File: config.mk
export PLATFORM = asap7
export DESIGN_NAME = gpu_line_raster
export DESIGN_NICKNAME = d
export VERILOG_FILES = /design/src/rtl/gpu_line_raster.sv
export SDC_FILE = /design/constraint.sdc
export NUM_CORES = 1
export LEC_CHECK = 0
export ABC_CLOCK_PERIOD_IN_PS = 909
export BUFFER_PORTS_ARGS = -buffer_cell BUFx2_ASAP7_75t_R
export CELL_PAD_IN_SITES_DETAIL_PLACEMENT = 0
export CELL_PAD_IN_SITES_GLOBAL_PLACEMENT = 1
export CORE_MARGIN = 1
export CORE_UTILIZATION = 43
export CORNER = WC
export DETAILED_ROUTE_END_ITERATION = 10
export HOLD_SLACK_MARGIN = 6.0
export PLACE_DENSITY_LB_ADDON = 0.1
export SYNTH_ARGS = -nofsm -noshare
export SYNTH_HDL_FRONTEND = slang
export SYNTH_SLANG_ARGS = --single-unit
File: constraint.sdc
# times in ps, capacitances in fF
create_clock -name I_CLK -period 909 [get_ports I_CLK]
set_clock_uncertainty 5 [all_clocks]
set_input_delay 181.8 -clock I_CLK [delete_from_list [all_inputs] [get_ports I_CLK]]
set_output_delay 181.8 -clock I_CLK [all_outputs]
set_load 2 [all_outputs]
File: src/rtl/gpu_line_raster.sv
// Bresenham line rasteriser: takes one line command through a start/busy/done
// handshake, walks all pixels from (X0,Y0) to (X1,Y1) in any octant and writes
// the unclipped ones to SRAM, holding off while scan-out owns the memory.
//
// state  | meaning
// -------+------------------------------------------------------------
// S_IDLE | waiting for I_START; endpoints and colour latched on accept
// S_SETUP| one cycle: derive dx, dy, step directions and initial error
// S_DRAW | emit one pixel per cycle unless I_VIDEO_ON stalls the walk
// S_DONE | one cycle: raise the done pulse and drop busy
module gpu_line_raster #(
    parameter int FB_WIDTH  = 640,
    parameter int FB_HEIGHT = 400,
    parameter int COORD_W   = 10,
    parameter int ADDR_W    = 18,
    parameter int DATA_W    = 16
) (
    input  logic               I_CLK,
    input  logic               I_RST_N,
    input  logic               I_VIDEO_ON,
    input  logic               I_START,
    input  logic [COORD_W-1:0] I_X0,
    input  logic [COORD_W-1:0] I_Y0,
    input  logic [COORD_W-1:0] I_X1,
    input  logic [COORD_W-1:0] I_Y1,
    input  logic [DATA_W-1:0]  I_COLOR,
    output logic               O_BUSY,
    output logic               O_DONE,
    output logic [COORD_W:0]   O_PIXELS,
    output logic [ADDR_W-1:0]  O_GPU_ADDR,
    output logic [DATA_W-1:0]  O_GPU_DATA,
    output logic               O_GPU_WRITE,
    output logic               O_GPU_READ
);

    // Error term is COORD_W+2 bits signed; doubling it needs one more bit.
    localparam int EW = COORD_W + 2;
    localparam logic [COORD_W-1:0] C_ONE   = 1;
    localparam logic [COORD_W:0]   C_PIX_1 = 1;

    typedef enum logic [1:0] {S_IDLE, S_SETUP, S_DRAW, S_DONE} state_t;

    state_t                r_state, w_state_nxt;
    logic [COORD_W-1:0]    r_x, r_y, r_x1, r_y1;
    logic [COORD_W-1:0]    w_x_nxt, w_y_nxt, w_x1_nxt, w_y1_nxt;
    logic signed [EW-1:0]  r_dx, r_dy, r_err;
    logic signed [EW-1:0]  w_dx_nxt, w_dy_nxt, w_err_nxt;
    logic                  r_sx, r_sy, w_sx_nxt, w_sy_nxt;
    logic                  r_busy, r_done, r_write;
    logic                  w_busy_nxt, w_done_nxt, w_write_nxt;
    logic [COORD_W:0]      r_pixels, w_pixels_nxt;
    logic [ADDR_W-1:0]     r_addr, w_addr_nxt;
    logic [DATA_W-1:0]     r_data, w_data_nxt;

    logic [COORD_W-1:0]    w_adx, w_ady;
    logic signed [EW-1:0]  w_setup_dx, w_setup_dy;
    logic signed [EW:0]    w_e2;
    logic                  w_step_x, w_step_y, w_inside, w_at_end;
    logic [ADDR_W-1:0]     w_pix_addr;

    assign w_adx      = (r_x1 > r_x) ? (r_x1 - r_x) : (r_x - r_x1);
    assign w_ady      = (r_y1 > r_y) ? (r_y1 - r_y) : (r_y - r_y1);
    assign w_setup_dx = $signed({2'b00, w_adx});
    assign w_setup_dy = -$signed({2'b00, w_ady});
    assign w_e2       = {r_err, 1'b0};
    assign w_step_x   = (w_e2 >= r_dy);
    assign w_step_y   = (w_e2 <= r_dx);
    assign w_inside   = (32'(r_x) < FB_WIDTH) && (32'(r_y) < FB_HEIGHT);
    assign w_at_end   = (r_x == r_x1) && (r_y == r_y1);
    assign w_pix_addr = ADDR_W'(r_y) * ADDR_W'(FB_WIDTH) + ADDR_W'(r_x);

    // Next-state and next-output logic; everything holds unless a state acts.
    always_comb begin
        w_state_nxt  = r_state;
        w_x_nxt      = r_x;
        w_y_nxt      = r_y;
        w_x1_nxt     = r_x1;
        w_y1_nxt     = r_y1;
        w_dx_nxt     = r_dx;
        w_dy_nxt     = r_dy;
        w_err_nxt    = r_err;
        w_sx_nxt     = r_sx;
        w_sy_nxt     = r_sy;
        w_busy_nxt   = r_busy;
        w_done_nxt   = 1'b0;
        w_write_nxt  = 1'b0;
        w_pixels_nxt = r_pixels;
        w_addr_nxt   = r_addr;
        w_data_nxt   = r_data;
        case (r_state)
            S_IDLE: begin
                if (I_START) begin
                    w_x_nxt      = I_X0;
                    w_y_nxt      = I_Y0;
                    w_x1_nxt     = I_X1;
                    w_y1_nxt     = I_Y1;
                    w_data_nxt   = I_COLOR;
                    w_pixels_nxt = '0;
                    w_busy_nxt   = 1'b1;
                    w_state_nxt  = S_SETUP;
                end
            end
            S_SETUP: begin
                w_dx_nxt    = w_setup_dx;
                w_dy_nxt    = w_setup_dy;
                w_err_nxt   = w_setup_dx + w_setup_dy;
                w_sx_nxt    = (r_x1 > r_x);
                w_sy_nxt    = (r_y1 > r_y);
                w_state_nxt = S_DRAW;
            end
            S_DRAW: begin
                if (!I_VIDEO_ON) begin
                    w_addr_nxt  = w_pix_addr;
                    w_write_nxt = w_inside;
                    if (w_inside)
                        w_pixels_nxt = r_pixels + C_PIX_1;
                    if (w_at_end) begin
                        w_state_nxt = S_DONE;
                    end else begin
                        // Both axis updates use the pre-step error.
                        w_err_nxt = r_err;
                        if (w_step_x) begin
                            w_err_nxt = w_err_nxt + r_dy;
                            w_x_nxt   = r_sx ? (r_x + C_ONE) : (r_x - C_ONE);
                        end
                        if (w_step_y) begin
                            w_err_nxt = w_err_nxt + r_dx;
                            w_y_nxt   = r_sy ? (r_y + C_ONE) : (r_y - C_ONE);
                        end
                    end
                end
            end
            S_DONE: begin
                w_done_nxt  = 1'b1;
                w_busy_nxt  = 1'b0;
                w_state_nxt = S_IDLE;
            end
            default: w_state_nxt = S_IDLE;
        endcase
    end

    // State and registered outputs, with synchronous active-low reset.
    always_ff @(posedge I_CLK) begin
        if (!I_RST_N) begin
            r_state  <= S_IDLE;
            r_x      <= '0;
            r_y      <= '0;
            r_x1     <= '0;
            r_y1     <= '0;
            r_dx     <= '0;
            r_dy     <= '0;
            r_err    <= '0;
            r_sx     <= 1'b0;
            r_sy     <= 1'b0;
            r_busy   <= 1'b0;
            r_done   <= 1'b0;
            r_write  <= 1'b0;
            r_pixels <= '0;
            r_addr   <= '0;
            r_data   <= '0;
        end else begin
            r_state  <= w_state_nxt;
            r_x      <= w_x_nxt;
            r_y      <= w_y_nxt;
            r_x1     <= w_x1_nxt;
            r_y1     <= w_y1_nxt;
            r_dx     <= w_dx_nxt;
            r_dy     <= w_dy_nxt;
            r_err    <= w_err_nxt;
            r_sx     <= w_sx_nxt;
            r_sy     <= w_sy_nxt;
            r_busy   <= w_busy_nxt;
            r_done   <= w_done_nxt;
            r_write  <= w_write_nxt;
            r_pixels <= w_pixels_nxt;
            r_addr   <= w_addr_nxt;
            r_data   <= w_data_nxt;
        end
    end

    assign O_BUSY      = r_busy;
    assign O_DONE      = r_done;
    assign O_PIXELS    = r_pixels;
    assign O_GPU_ADDR  = r_addr;
    assign O_GPU_DATA  = r_data;
    assign O_GPU_WRITE = r_write;
    assign O_GPU_READ  = 1'b0;

endmodule

# Word-level counts from Yosys, hierarchy flattened

Cells that the tools add are included.

Register bits: 126
Input port bits: 60
Output and inout port bits: 49
Logic and storage cells: 100

$add $sub $neg: 14
$mul: 1
Order comparisons: 6
Eq/ne operators: 12
Muxes and demuxes: 33
Bitwise operators: 3
Reductions and logical operators: 15

Operators with widths:

| cell                  | number |
|---|---|
| $mux 10               | 12 |
| $mux 12               | 7 |
| $pmux 10 s2           | 2 |
| $sub 10x10->10        | 4 |
| $mux 11               | 3 |
| $pmux 12 s2           | 1 |
| $pmux 11 s2           | 1 |
| $add 10x1->10 const B | 2 |
| $eq 10x10->1          | 2 |
| $gt 10x10->1          | 2 |
| $sub 10x1->10 const B | 2 |
| $add 18x10->18        | 1 |
| $ne 2x2->1 const B    | 7 |
| $ge 13x12->1          | 1 |
| $le 13x11->1          | 1 |
| $add 11x12->12        | 1 |
| $add 12x11->12        | 1 |
| $add 12x12->12        | 1 |
| $neg 10->12           | 1 |
| $add 11x1->11 const B | 1 |
| $mul 10x3->11 const B | 1 |
| $lt 10x10->1 const B  | 1 |
| $lt 10x9->1 const B   | 1 |
| $reduce_and 5->1      | 2 |
| 14 further kinds      | 26 |

# Longest topological paths before layout

Gate-level depths: netlist of the first run.

Depth in word-level cells: 10
Depth in mapped cells: 22
Mapped depth without buffers: 19

# Least setup slack after synthesis of the first run

No wires, ideal clock.

Path type: register -> register
From: reg r_err[6]
To: reg r_err[6]
Library setup time: 8.2 ps
Data arrival time: 959.3 ps
Data required time: 895.8 ps
Path slack: -63.6 ps
Cell stages (with the launch flop): 23
Buffers on the path: 3
Period minus slack after synthesis: 972.6 ps
Cell sequence: DFFHQNx1 BUFx3 INVx2 OA211x2 AO21x1 AO221x1 BUFx3 OR4x1 AND3x1 INVx1 FAx1 AND3x1 OA21x2 OR4x1 AO211x2 AOI221x1 XNOR2x2 AND2x2 XNOR2x2 AO21x1 AO21x1 OA211x2 BUFx3

Longest elaborated chain between the ends: 10
Elaborated cells on any way between the ends: 12
Classes of those cells: add/sub (2); order compare (2); mux (8)

RTL lines:

| item                                                  | line    | RTL |
|---|---|---|
| start: declaration                                    | 46      | `logic signed [EW-1:0] r_dx, r_dy, r_err;` |
| start signal: assignment                              | 169     | `r_err <= w_err_nxt;` |
| $add 12x12->12 / $ge 13x12->1 (equally long branches) | 123, 66 |  |
| $mux 12                                               | 122     | `if (w_step_x) begin` |
| $mux 12                                               | 117     | `if (w_at_end) begin` |
| $mux 12                                               | 112     | `if (!I_VIDEO_ON) begin` |
| $mux 12                                               | 90      | `case (r_state)` |
| $add 12x11->12                                        | 127     | `w_err_nxt = w_err_nxt + r_dx;` |
| $mux 12 *                                             | 126     | `if (w_step_y) begin` |
| $mux 12 *                                             | 117     |  |
| $mux 12 *                                             | 112     |  |
| $pmux 12 s2 *                                         | 90      |  |

Mark *: on every way between the ends. The rest lies on a longest branch, timed or not. The select of a mux whose other input is x is not followed.
A chain may end at the register's enable or synchronous reset.

# Worst setup path after layout of the first run

Same ends and word-level chain as after synthesis.

==> run summary, run 1 <==
The flow ran to the end, but the final reports show violations. The final reports fail on setup timing. The peak fanout along the critical path is 5. The final antenna diode count is 0. The static leakage is 2230 nW. After legalization and detailed placement, the total HPWL measured 3070 um.

The library cell used most frequently in the layout, excluding fill and tap cells, is BUFx2. The detailed-route DRC error count is 0. During placement, the flow inserted port buffers numbering 107. After the first detailed-routing iteration, the DRC count stood at 238. Setup violations remaining at the end of the flow were counted as 4.

STA puts the critical path data required time at 1029 ps. Among all flip-flop cells after synthesis, the most frequent one is DFFHQNx1. After synthesis, flip-flops and latches occupy 21.9% of the total area. The total length of routed M4 wires came out at 284 um.

The minimum setup slack in the final design came out at -8.35 ps. In the layout the commonest cells are BUFx2 (227), INVx1 (143), AO21x1 (132). Among the stages of the critical path, the cell type that occurs most often is AO21x1. The standard cell with the maximum stage delay on the critical path is DFFHQNx1. Traced cell by cell, the critical path runs through BUFx3 > INVx4 > OA211x2 > AO21x1 > AO221x1 > OR4x1 > AND3x2 > INVx2 > FAx1 > AND3x1 > OA21x2 > OR4x1 > AO211x2 > AOI221x1 > XNOR2x2 > AND2x2 > XNOR2x2 > AO21x1 > AO21x1 > OA211x2. The non-filler instance count after layout is 1649. The worst hold path belongs to the class reg2reg. The path depth of the worst reg2reg path came out at 20. The combined area of all synthesized cells is 166 um2. The clock passes through at most 2 buffers.

For this configuration, the core starts out at a cell density of 43.7%. The die extent in x is 21.7 um. Across the run, the number of max-cap violations was 0. Synthesis handed over a netlist of 1419 instances. The full die area is 470 um2. The layout overhead on the synthesized area came out at 9.00%. Counting instances, the worst hold path has a depth of 2. For this run, the number of Yosys warnings is 1. The CTS clock-pin slew for the worst setup and hold paths is 24 ps. TritonCTS built the clock tree.

The M3 wire length came out at 1960 um. The actual transition at the worst max-transition pin came out at 271 ps. Routability-driven placement finished with a final weighted congestion of 0.603. The overall global routing resource usage came out at 10.1%. The maximum number of pins on one net before global-route repair is 74. The worst setup path is launched from a flop. The number of nets with antenna violations after routing came out at 0. The proportion of register bits with asynchronous set or reset after synthesis came out at 0%. The worst stage delay on the critical path is 94 ps. The net count of the finished layout is 1581.

The clock period minus final worst setup slack is 917 ps. The hold violation total from the final report was 0. The floorplan has 72 rows. The root buffer cell chosen for the clock tree is BUFx4. The worst setup path is captured at a flop. The number of placed instances with taps included came out at 1607. Counting the buffers created by CTS gives 17. The final non-filler cell area came out at 181 um2. The per-cell via count in the routed design is 7.43. The total global routing overflow is 0. The detailed-router iteration count before antenna repair is 4. The power density of the placed cells came out at 4790 nW/um2. The M2 routed wirelength after detailed routing came out at 1620 um. The die outline height came out at 21.7 um. The distinct cell type count after synthesis is 47.

Measured against its own limit, the worst slew margin works out to 15.4%. The overall routed net length is 3950 um. The kind of critical path is reg2reg. The number of global-route vias before repair came out at 11500. Across all layers, the routed design uses 12300 vias. The H-tree generated during clock tree synthesis spans 4 levels. The worst endpoint data arrival time is 1038 ps. The number of buffers inserted for hold repair after clock tree synthesis came out at 0. The floorplan core area came out at 381 um2. The global-route wire length before repair is 6100 um. The count of boundary I/O pins came out at 109. Timing would allow up to 1090 MHz. The layout cell share with drive strength beyond 1 came out at 49.5%. After synthesis the netlist holds a flip-flop and latch count of 125.

The synthesized netlist net count is 1508. The clock sink total is 125. The peak ir drop on the vdd network is 1.38 mV.

The clock reaches the later pin of the worst-skew pair after 130 ps. The post-route clock period utilization came out at 101%. Cells fill 47.6% of the core in the end. The average wire per standard cell came out at 2.39 um. The worst setup slack before clock tree synthesis is -9.61 ps.

Summing all placed instances gives a cell area of 174 um2. The number of pins with negative max-slew slack in the final report is 0. Setup repair after global routing could not meet its margin everywhere. Each instance of the synthesized netlist takes up on average 0.117 um2.
per-layer routing:
metal  vias to the layer above  global-route usage, %  share of wire (%)
M1                        4856                      -                  -
M2                        6804                   22.9                 41
M3                         515                   20.7                 50
M4                          76                   3.21                7.2
M5                           0                   2.38                2.1
M6                           0                      0                  0
M7                           -                      0                  0
worst max-delay path: cells and delay by family, from the launching register on:
kind / cells / cell delay, ps
compound gates: 9 / 380
simple gates: 5 / 217
xor+xnor: 2 / 108
flops: 1 / 94
buf+inv: 3 / 64
fa+ha+maj: 1 / 43
area by class of cell:
cell class                      count  area [um2]
Clock buffer                       23        5.21
Clock inverter                      9        1.59
Fill cell                        2082         200
Inverter                          151        6.75
Multi-Input combinational cell    957         110
Sequential cell                   125        36.5
Tap cell                          144        4.20
Tie cell                            1      0.0437
Timing Repair Buffer              239        17.6
final timing paths:
path,startpoint,to,slack (ps)
setup / recovery,r_err[6],r_err[6],-8
hold / removal,O_PIXELS[8],O_PIXELS[9],95
setup reg to reg,r_err[6],r_err[6],-8
hold reg to reg,O_PIXELS[8],O_PIXELS[9],95
power by group:
part	switching (mW)	internal (mW)	total, mW	leakage (nW)
Clock	0.0615	0.101	0.162	126
Combinational	0.260	0.283	0.545	1770
Sequential	0.0129	0.149	0.162	340
Total	0.335	0.533	0.870	2230
flip-flops by register name, summed over array words and instances (netlist names):
register	count
O_GPU_WRITE	1
O_GPU_DATA	16
r_state	2
r_sy	1
O_GPU_ADDR	18
r_x1	10
O_DONE	1
r_x	10
r_err	12
r_y	10
r_dx	10
r_sx	1
O_PIXELS	11
r_dy	11
O_BUSY	1
r_y1	10
timing repair:
| item | in CTS | in global routing |
|---|---|---|
| pin swaps | 11 | 11 |
| setup buffers | 8 | 3 |
| endpoints found under the setup margin | 4 | 6 |
| resized for setup | 4 | 3 |
| endpoints found under the hold margin | 0 | 0 |
cells in the mapped netlist, types with 10 or more instances:
master | instances | area (um2)
AOI21x1 | 16 | 1.87
XNOR2x2 | 82 | 13.2
NAND2x1 | 90 | 7.87
OA211x2 | 123 | 14.3
AO21x1 | 132 | 11.5
DFFHQNx1 | 125 | 36.5
NOR2x1 | 26 | 2.27
BUFx2 | 172 | 12.5
OR4x1 | 21 | 2.14
OAI21x1 | 15 | 1.75
INVx1 | 149 | 6.52
AND4x1 | 16 | 1.63
OA21x2 | 38 | 3.88
MAJx2 | 48 | 6.30
OR2x2 | 36 | 3.15
AND2x2 | 73 | 6.39
XOR2x2 | 35 | 5.61
BUFx3 | 10 | 0.875
AND3x1 | 53 | 4.64
OR3x1 | 43 | 3.76
FAx1 | 29 | 5.92
per-stage QoR:
step	total power, mW	setup TNS, ps	hold WS [ps]
6_report	0.870	-20.9	94.6
3_5_place_dp	0.707	-31.6	98.0
5_1_grt	0.902	-131	83.1
4_1_cts	0.871	-4.56	89.7
2_1_floorplan	0.638	-73.4	94.8
3_3_place_gp	0.706	-3.56	97.9
logic make-up (layout without fill, tap and decap cells):
kind of cell,count (synthesis),count (layout),share of synthesized area (%)
other,1,1,0.0263
AOI/OAI and AO/OA,388,388,26.4
adders and majority gates,77,77,7.34
DFF,125,125,21.9
buffers and inverters,336,422,12.3
and+or+nand+nor,374,374,20.7
xor gates and xnor gates,118,118,11.4
No activity file was read; power rests on OpenSTA's default activity.
==> run 2, diff against run 1 <==
--- a/config.mk
+++ b/config.mk
@@ -15,6 +15,7 @@
 export DETAILED_ROUTE_END_ITERATION = 10
 export HOLD_SLACK_MARGIN = 6.0
 export PLACE_DENSITY_LB_ADDON = 0.1
+export SKIP_CTS_REPAIR_TIMING = 1
 export SYNTH_ARGS = -nofsm -noshare
 export SYNTH_HDL_FRONTEND = slang
 export SYNTH_SLANG_ARGS = --single-unit
==> run 2 against run 1 <==
Net effect:
- the flow still finishes with violations (setup timing)
- cell area about the same
- flip-flop and latch count stayed put
- via count decreased by 0.29%
- worst hold slack improved by 0.54 ps
- die area is the same
- utilization is essentially flat
- setup slack got worse by 4.8 ps
- non-clock buffer count increased by 1
- clock power hardly changed
- critical path depth decreased by 1
- critical endpoint unchanged
==> run summary, run 2 (synthesis results as in run 1) <==
The required time of the critical path was 1023 ps (-6 ps). The peak ir drop on the vdd network came to 1.38 mV (-0.17%). The overall global routing resource usage was 10.1% (-0.019 points). The master cell of the clock root buffer is BUFx4.

The clock sink total was 125 (unchanged). The max-capacitance violation count is 0 (unchanged). The number of nets with antenna violations after routing is 0 (unchanged). The standard cell with the maximum stage delay on the critical path is DFFHQNx1. The overall routed net length came to 3930 um (-0.30%). The count of cells along the worst hold path is 2 (unchanged).

The average wire per standard cell came out at 2.38 um (-0.36%). Walking the worst path, the cells encountered are OR4x1 > AOI22x1 > AO21x1 > OR3x1 > OA21x2 > AND3x2 > INVx2 > FAx1 > AND3x1 > OA21x2 > OR4x1 > AO211x2 > AOI221x1 > XNOR2x2 > AND2x2 > XNOR2x2 > AO21x1 > AO21x1 > OA211x2. In this run the critical register-to-register path is launched from r_err[10]. The M3 track utilization from global routing is 20.7% (-0.063 points). The library cell used most frequently in the layout, excluding fill and tap cells, is BUFx2. The detailed-router iteration count before antenna repair came to 6 (+2).

The hold violation total from the final report came to 0 (unchanged). The worst max-slew margin expressed relative to the limit came out at 15.8% (+0.42 points). The worst hold path begins at O_PIXELS[8]. The number of flip-flops under the largest register name is 18 (unchanged). The count of boundary I/O pins came out at 109 (unchanged). The layout net count came out at 1582 (+0.063%).

The number of pins with negative max-slew slack in the final report came to 0 (unchanged). The layout cell share with drive strength beyond 1 is 49.5% (about the same). The worst setup slack for register-to-register paths came to -13 ps (-5 ps). The detailed-route DRC error count came to 0 (unchanged). The number of fillers in the final layout is 2090 (+0.38%). The final reports fail on setup timing. The final setup violation count came out at 5 (+1). The global-route wire length before repair is 6090 um (-0.18%). The global routing usage on M2 was 22.9% (about the same). Setup repair after global routing could not meet its margin everywhere. The endpoint identified for the worst register-to-register timing path is r_err[6].

The die outline height is 21.7 um (unchanged). The path depth of the worst reg2reg path came out at 19 (-5.0%). The CTS clock-pin slew for the worst setup and hold paths came to 23 ps (about the same). The actual transition at the worst max-transition pin is 269 ps (-1.34 ps).

The per-cell via count in the routed design came out at 7.40 (-0.35%). The number of global-route vias before repair is 11500 (-0.36%). The total vias in the final route is 12200 (-0.29%). The most numerous cell type found on the critical path is AO21x1.

The number of port buffers came to 107 (unchanged). The peak fanout along the critical path came out at 5 (unchanged). The layout overhead on the synthesized area came out at 9.05% (about the same). The effective utilization at floorplan came out at 43.7% (unchanged).

The final antenna diode count is 0 (unchanged). The library cells used most frequently in the layout, excluding fill and tap cells, are BUFx2 (227), INVx1 (144), AO21x1 (132). The clock period minus final worst setup slack came out at 922 ps (+4.75 ps).

The power density of the placed cells is 4780 nW/um2 (-0.23%). The post-route clock period utilization came out at 101% (+0.52 points). The worst hold slack across all endpoints came out at 95.1 ps (+0.536 ps). TritonCTS built the clock tree.

The initial DRC count is 243 (+2.1%). The flow ran to the end, but the final reports show violations. The HPWL after detailed placement came out at 3070 um (unchanged). The floorplan core area came to 381 um2 (unchanged). The worst setup path is launched from a flop.

The tightest min-delay check is of the reg2reg type. The M4 demand-to-capacity share in global routing was 3.22% (+0.0081 points). The number of placed instances with taps included came out at 1607 (unchanged). The worst endpoint data arrival time was 1036 ps (-2 ps). The full die area was 470 um2 (unchanged). The die extent in x came out at 21.7 um (unchanged). The floorplan row count is 72 (unchanged).

The non-filler instance count after layout was 1650 (+0.061%). The sequential cell area in the final layout came out at 36.5 um2 (unchanged). On the critical path the largest part of the delay comes from compound AO/OA/AOI/OAI gates. The worst stage delay on the critical path came out at 101 ps (+7 ps).

The maximum number of pins on one net before global-route repair is 74 (unchanged). The worst path buffer plus inverter count came out at 1 (-2). The total global routing overflow came out at 0 (unchanged).

The routability congestion estimate is 0.603 (unchanged). The critical path is of the reg2reg type. The worst setup path is captured at a flop. The later-pin clock latency in the skew report came out at 129 ps (about the same). The maximum buffer depth of the clock tree is 2 (unchanged). The TritonCTS buffer count was 17 (unchanged). The minimum setup slack in the final design was -13.1 ps (-4.75 ps). For hold timing, the worst endpoint is O_PIXELS[9].

In this run the most used layer during global routing was M2. The number of H-tree branching levels is 4 (unchanged). The area occupied by multi-input gates is 110 um2 (unchanged).

The static leakage is 2230 nW (about the same). The maximum clock rate is 1080 MHz (-0.52%).
run 2: cell count changes in the layout (fill, tap and decap cells not counted), sizes merged:
cell,previous run,this run
BUF,262,263
run 2: worst reg2reg max path: stages, from the launching register on:
cell and delay (ps):
DFFHQNx1 101, OR4x1 69, AOI22x1 32, AO21x1 51
OR3x1 36, OA21x2 31, AND3x2 46, INVx2 17
FAx1 64, AND3x1 57, OA21x2 33, OR4x1 25
AO211x2 42, AOI221x1 45, XNOR2x2 61, AND2x2 30
XNOR2x2 52, AO21x1 31, AO21x1 33, OA211x2 53
run 2: layer usage:
| layer | up-vias | wire length [um] |
|---|---|---|
| M2 | 6765 | 1610 |
| M5 | 0 | 81 |
| M6 | 0 | 0 |
| M4 | 75 | 292 |
| M3 | 517 | 1950 |
| M7 | - | 0 |
| M1 | 4859 | - |
run 2: cell type report:
| type | instances | area share (%) |
|---|---|---|
| inverters | 151 | 3.71 |
| repair buffers | 240 | 9.76 |
| flip-flops and latches | 125 | 20.1 |
| tie cells | 1 | 0.0241 |
| well taps | 144 | 2.31 |
| clock inverters | 9 | 0.876 |
| clock buffers | 23 | 2.87 |
| multi-input cells | 957 | 60.4 |
run 2: worst max-delay path by stage:
stage              start         to  cells after the start
5_1_grt          r_dy[0]   r_err[8]                     19
3_3_place_gp    r_err[1]  r_err[11]                     19
4_1_cts         r_err[1]   r_err[9]                     18
3_5_place_dp    r_err[1]   r_err[9]                     18
2_1_floorplan   r_err[6]   r_err[6]                     22
6_report       r_err[10]   r_err[6]                     19
run 2: through the flow:
step	TNS [ps]	utilization, %	total power [mW]	instance area, um2	worst slack [ps]
floorplan	-73.4	-	0.638	167	-29.7
detailed placement	-31.6	45.6	0.707	174	-9.61
finish	-50.5	47.6	0.868	182	-13.1
global route	-174	47.6	0.902	182	-39.0
global placement	-3.56	45.6	0.706	174	-2.05
CTS	-44.7	47.4	0.869	181	-18.6
run 2: power breakdown:
group          switching (mW)  internal (mW)
clock network          0.0612          0.101
registers              0.0129          0.149
logic                   0.260          0.283
==> run 3, diff against run 2 <==
--- a/config.mk
+++ b/config.mk
@@ -10,8 +10,9 @@
 export CELL_PAD_IN_SITES_DETAIL_PLACEMENT = 0
 export CELL_PAD_IN_SITES_GLOBAL_PLACEMENT = 1
 export CORE_MARGIN = 1
-export CORE_UTILIZATION = 43
+export CORE_UTILIZATION = 44
 export CORNER = WC
+export CTS_BUF_LIST = BUFx8_ASAP7_75t_R
 export DETAILED_ROUTE_END_ITERATION = 10
 export HOLD_SLACK_MARGIN = 6.0
 export PLACE_DENSITY_LB_ADDON = 0.1
==> run 3 against run 2 <==
Net effect:
- the run still ends with setup timing unresolved
- clock power decreased by 29%
- register-to-register slack improved by 13 ps
- global-route usage increased by 0.79 points
- routed wire length increased by 5.2%
- count of clock-buffer cells in the layout decreased by 5
- first-iteration DRC count increased by 26%
- die area decreased by 2.1%
- cell area decreased by 1.3%
- setup slack improved by 13 ps
- largest cell class unchanged
==> run summary, run 3 (synthesis results as in run 1) <==
The max-capacitance violation count came out at 0 (unchanged). The combinational group share of total power is 66.6% (+3.9 points). The initial DRC count is 306 (+26%). The total vias in the final route came to 12700 (+3.9%). In the layout the commonest cells are BUFx2 (228), INVx1 (145), AO21x1 (131). The final setup violation count came out at 1 (-4). The min-delay analysis places its worst path in the category reg2reg. The M3 track utilization from global routing is 22.3% (+1.7 points). The required time of the critical path came out at 989 ps (-34 ps). The HPWL after detailed placement came to 3200 um (+4.2%). The kind of critical path is reg2reg. The number of port buffers is 107 (unchanged). The peak fanout along the critical path is 5 (unchanged).

The startpoint kind of the worst setup timing path is a flop. The die outline height came out at 21.5 um (-1.0%). The layout cell share with drive strength beyond 1 is 49.6% (+0.13 points). The final antenna diode count came to 0 (unchanged). The number of global-route vias before repair came out at 11300 (-1.3%).

The worst max-slew margin expressed relative to the limit came to 13.8% (-2.0 points). The detailed-route DRC error count was 0 (unchanged). The maximum clock rate is 1100 MHz (+1.4%).

The post-route clock period utilization is 100% (-1.4 points). The non-filler instance count after layout came out at 1650 (unchanged). The sequential cell area in the final layout came out at 36.5 um2 (unchanged). The average wire per standard cell is 2.51 um (+5.2%). The number of flip-flops under the largest register name came out at 18 (unchanged).

The layout net count came out at 1584 (+0.13%). The M4 demand-to-capacity share in global routing was 2.57% (-0.65 points). The full die area came out at 460 um2 (-2.1%).

The later-pin clock latency in the skew report is 93 ps (-36 ps). The net load switching power is 0.336 mW (+0.67%). The fraction of the core area covered by cells at the end of the flow is 48.2% (+0.60 points). The run finished, with violations left. The routability congestion estimate is 0.583 (-3.4%). The CTS clock-pin slew for the worst setup and hold paths is 24 ps (about the same).

The count of boundary I/O pins is 109 (unchanged). The number of fillers in the final layout is 2086 (-0.19%). The number of nets with antenna violations after routing is 0 (unchanged).

The minimum setup slack in the final design came out at -0.523 ps (+12.6 ps). The M2 routed wirelength after detailed routing is 1700 um (+5.8%). The per-cell via count in the routed design is 7.69 (+3.9%). The overall power of the completed layout was 0.830 mW (-4.5%). The overall global routing resource usage came out at 10.9% (+0.79 points).

The maximum number of pins on one net before global-route repair was 82 (+11%). The total length of routed M4 wires was 289 um (-1.0%). The floorplan core area is 372 um2 (-2.5%). The clock period minus final worst setup slack came out at 910 ps (-12.6 ps). The number of pins with negative max-slew slack in the final report came out at 0 (unchanged). The power density of the placed cells was 4630 nW/um2 (-3.2%). The worst endpoint data arrival time came out at 990 ps (-47 ps).

The M3 wire length is 2040 um (+4.7%). The TritonCTS buffer count is 17 (unchanged). The checks that failed: setup timing. The cell-internal power is 0.492 mW (-7.7%). The switching fraction of total power is 40.5% (+2.1 points).

The actual transition at the worst max-transition pin is 276 ps (+6.51 ps). The hold violation total from the final report is 0 (unchanged). The number of H-tree branching levels is 4 (unchanged). The global-route wire length before repair is 6250 um (+2.7%). The detailed-router iteration count before antenna repair came out at 4 (-2).

Setup repair after global routing could not meet its margin everywhere. The floorplan row count was 71 (-1.4%). The part of the power in registers was 19.6% (+0.9 points). The commonest non-fill, non-tap cell in the layout is BUFx2. The total global routing overflow is 0 (unchanged). The maximum buffer depth of the clock tree came out at 2 (unchanged).

The static leakage is 2190 nW (-1.8%). The area occupied by multi-input gates came out at 110 um2 (about the same). Relative to the synthesized area, the layout overhead comes to 7.68%. The number of placed instances with taps included is 1606 (-0.062%).

The effective utilization at floorplan came to 44.8% (+1.1 points). STA classifies the critical path endpoint as a flop. M2 is the most crowded layer.

The die extent in x came out at 21.5 um (-1.0%). TritonCTS built the clock tree. The clock sink total came to 125 (unchanged). The tree is rooted in a BUFx8. The peak ir drop on the vdd network came to 1.58 mV (+15%). The overall routed net length is 4140 um (+5.2%). The aggregate negative setup slack is -0.523 ps (+50.0 ps).

The clock network power share is 13.9% (-4.8 points). The global routing usage on M2 is 25.4% (+2.5 points).
run 3: changes by cell type in the layout (fill, tap and decap cells not counted), sizes merged:
cell     change
BUF          -3
CKINVDC      -3
INV          +8
run 3: routing by layer:
metal | vias to the layer above | share of wire [%]
M7 | - | 0
M6 | 0 | 0
M5 | 0 | 2.5
M4 | 103 | 7.0
M3 | 658 | 49
M2 | 7069 | 41
M1 | 4862 | -
run 3: path summary, 6_finish.rpt:
kind / from / slack [ps] / endpoint / cells past startpoint
setup / recovery: r_dy[1] / -0.5 / r_err[9] / 18
hold / removal: O_GPU_ADDR[11] / 99 / O_GPU_ADDR[11] / 2
setup reg to reg: r_dy[1] / -0.5 / r_err[9] / 18
hold reg to reg: O_GPU_ADDR[11] / 99 / O_GPU_ADDR[11] / 2
run 3: power by group through the flow:
| stage | Sequential [mW] | Combinational, mW | Clock [mW] |
|---|---|---|---|
| final | 0.162 | 0.552 | 0.115 |
| after global routing | 0.163 | 0.575 | 0.121 |
| after CTS | 0.163 | 0.547 | 0.116 |
| after detailed placement | 0.167 | 0.545 | 0 |
| after global placement | 0.167 | 0.545 | 0 |
| after floorplan | 0.166 | 0.472 | 0 |
run 3: final cells by class:
class | count | share of cell area [%]
multi-input cells | 957 | 61.1
flip-flops and latches | 125 | 20.3
repair buffers | 242 | 10.0
inverters | 151 | 3.77
well taps | 142 | 2.31
clock buffers | 18 | 1.76
clock inverters | 14 | 0.659
tie cells | 1 | 0.0244
run 3: critical path: stages, from the launching register on:
cell      delay (ps)
DFFHQNx1          92
OA22x2            52
OA31x2            41
INVx2             16
FAx1              39
MAJx2             57
MAJx2             51
XNOR2x2           54
AND3x1            44
OAI22x1           18
AND4x1            28
OR4x1             61
OR3x1             60
OR3x1             48
AO32x1            51
XOR2x2            53
AND2x2            30
XNOR2x2           53
OA221x2           47
run 3: metrics by stage:
step	setup WS (ps)	hold WS, ps	area, um2
6_report	-0.523	99.1	179
5_1_grt	-19.7	104	179
2_1_floorplan	-29.7	94.8	167
3_5_place_dp	-11.3	98.5	174
4_1_cts	-15.5	99.9	178
3_3_place_gp	-2.47	97.8	174
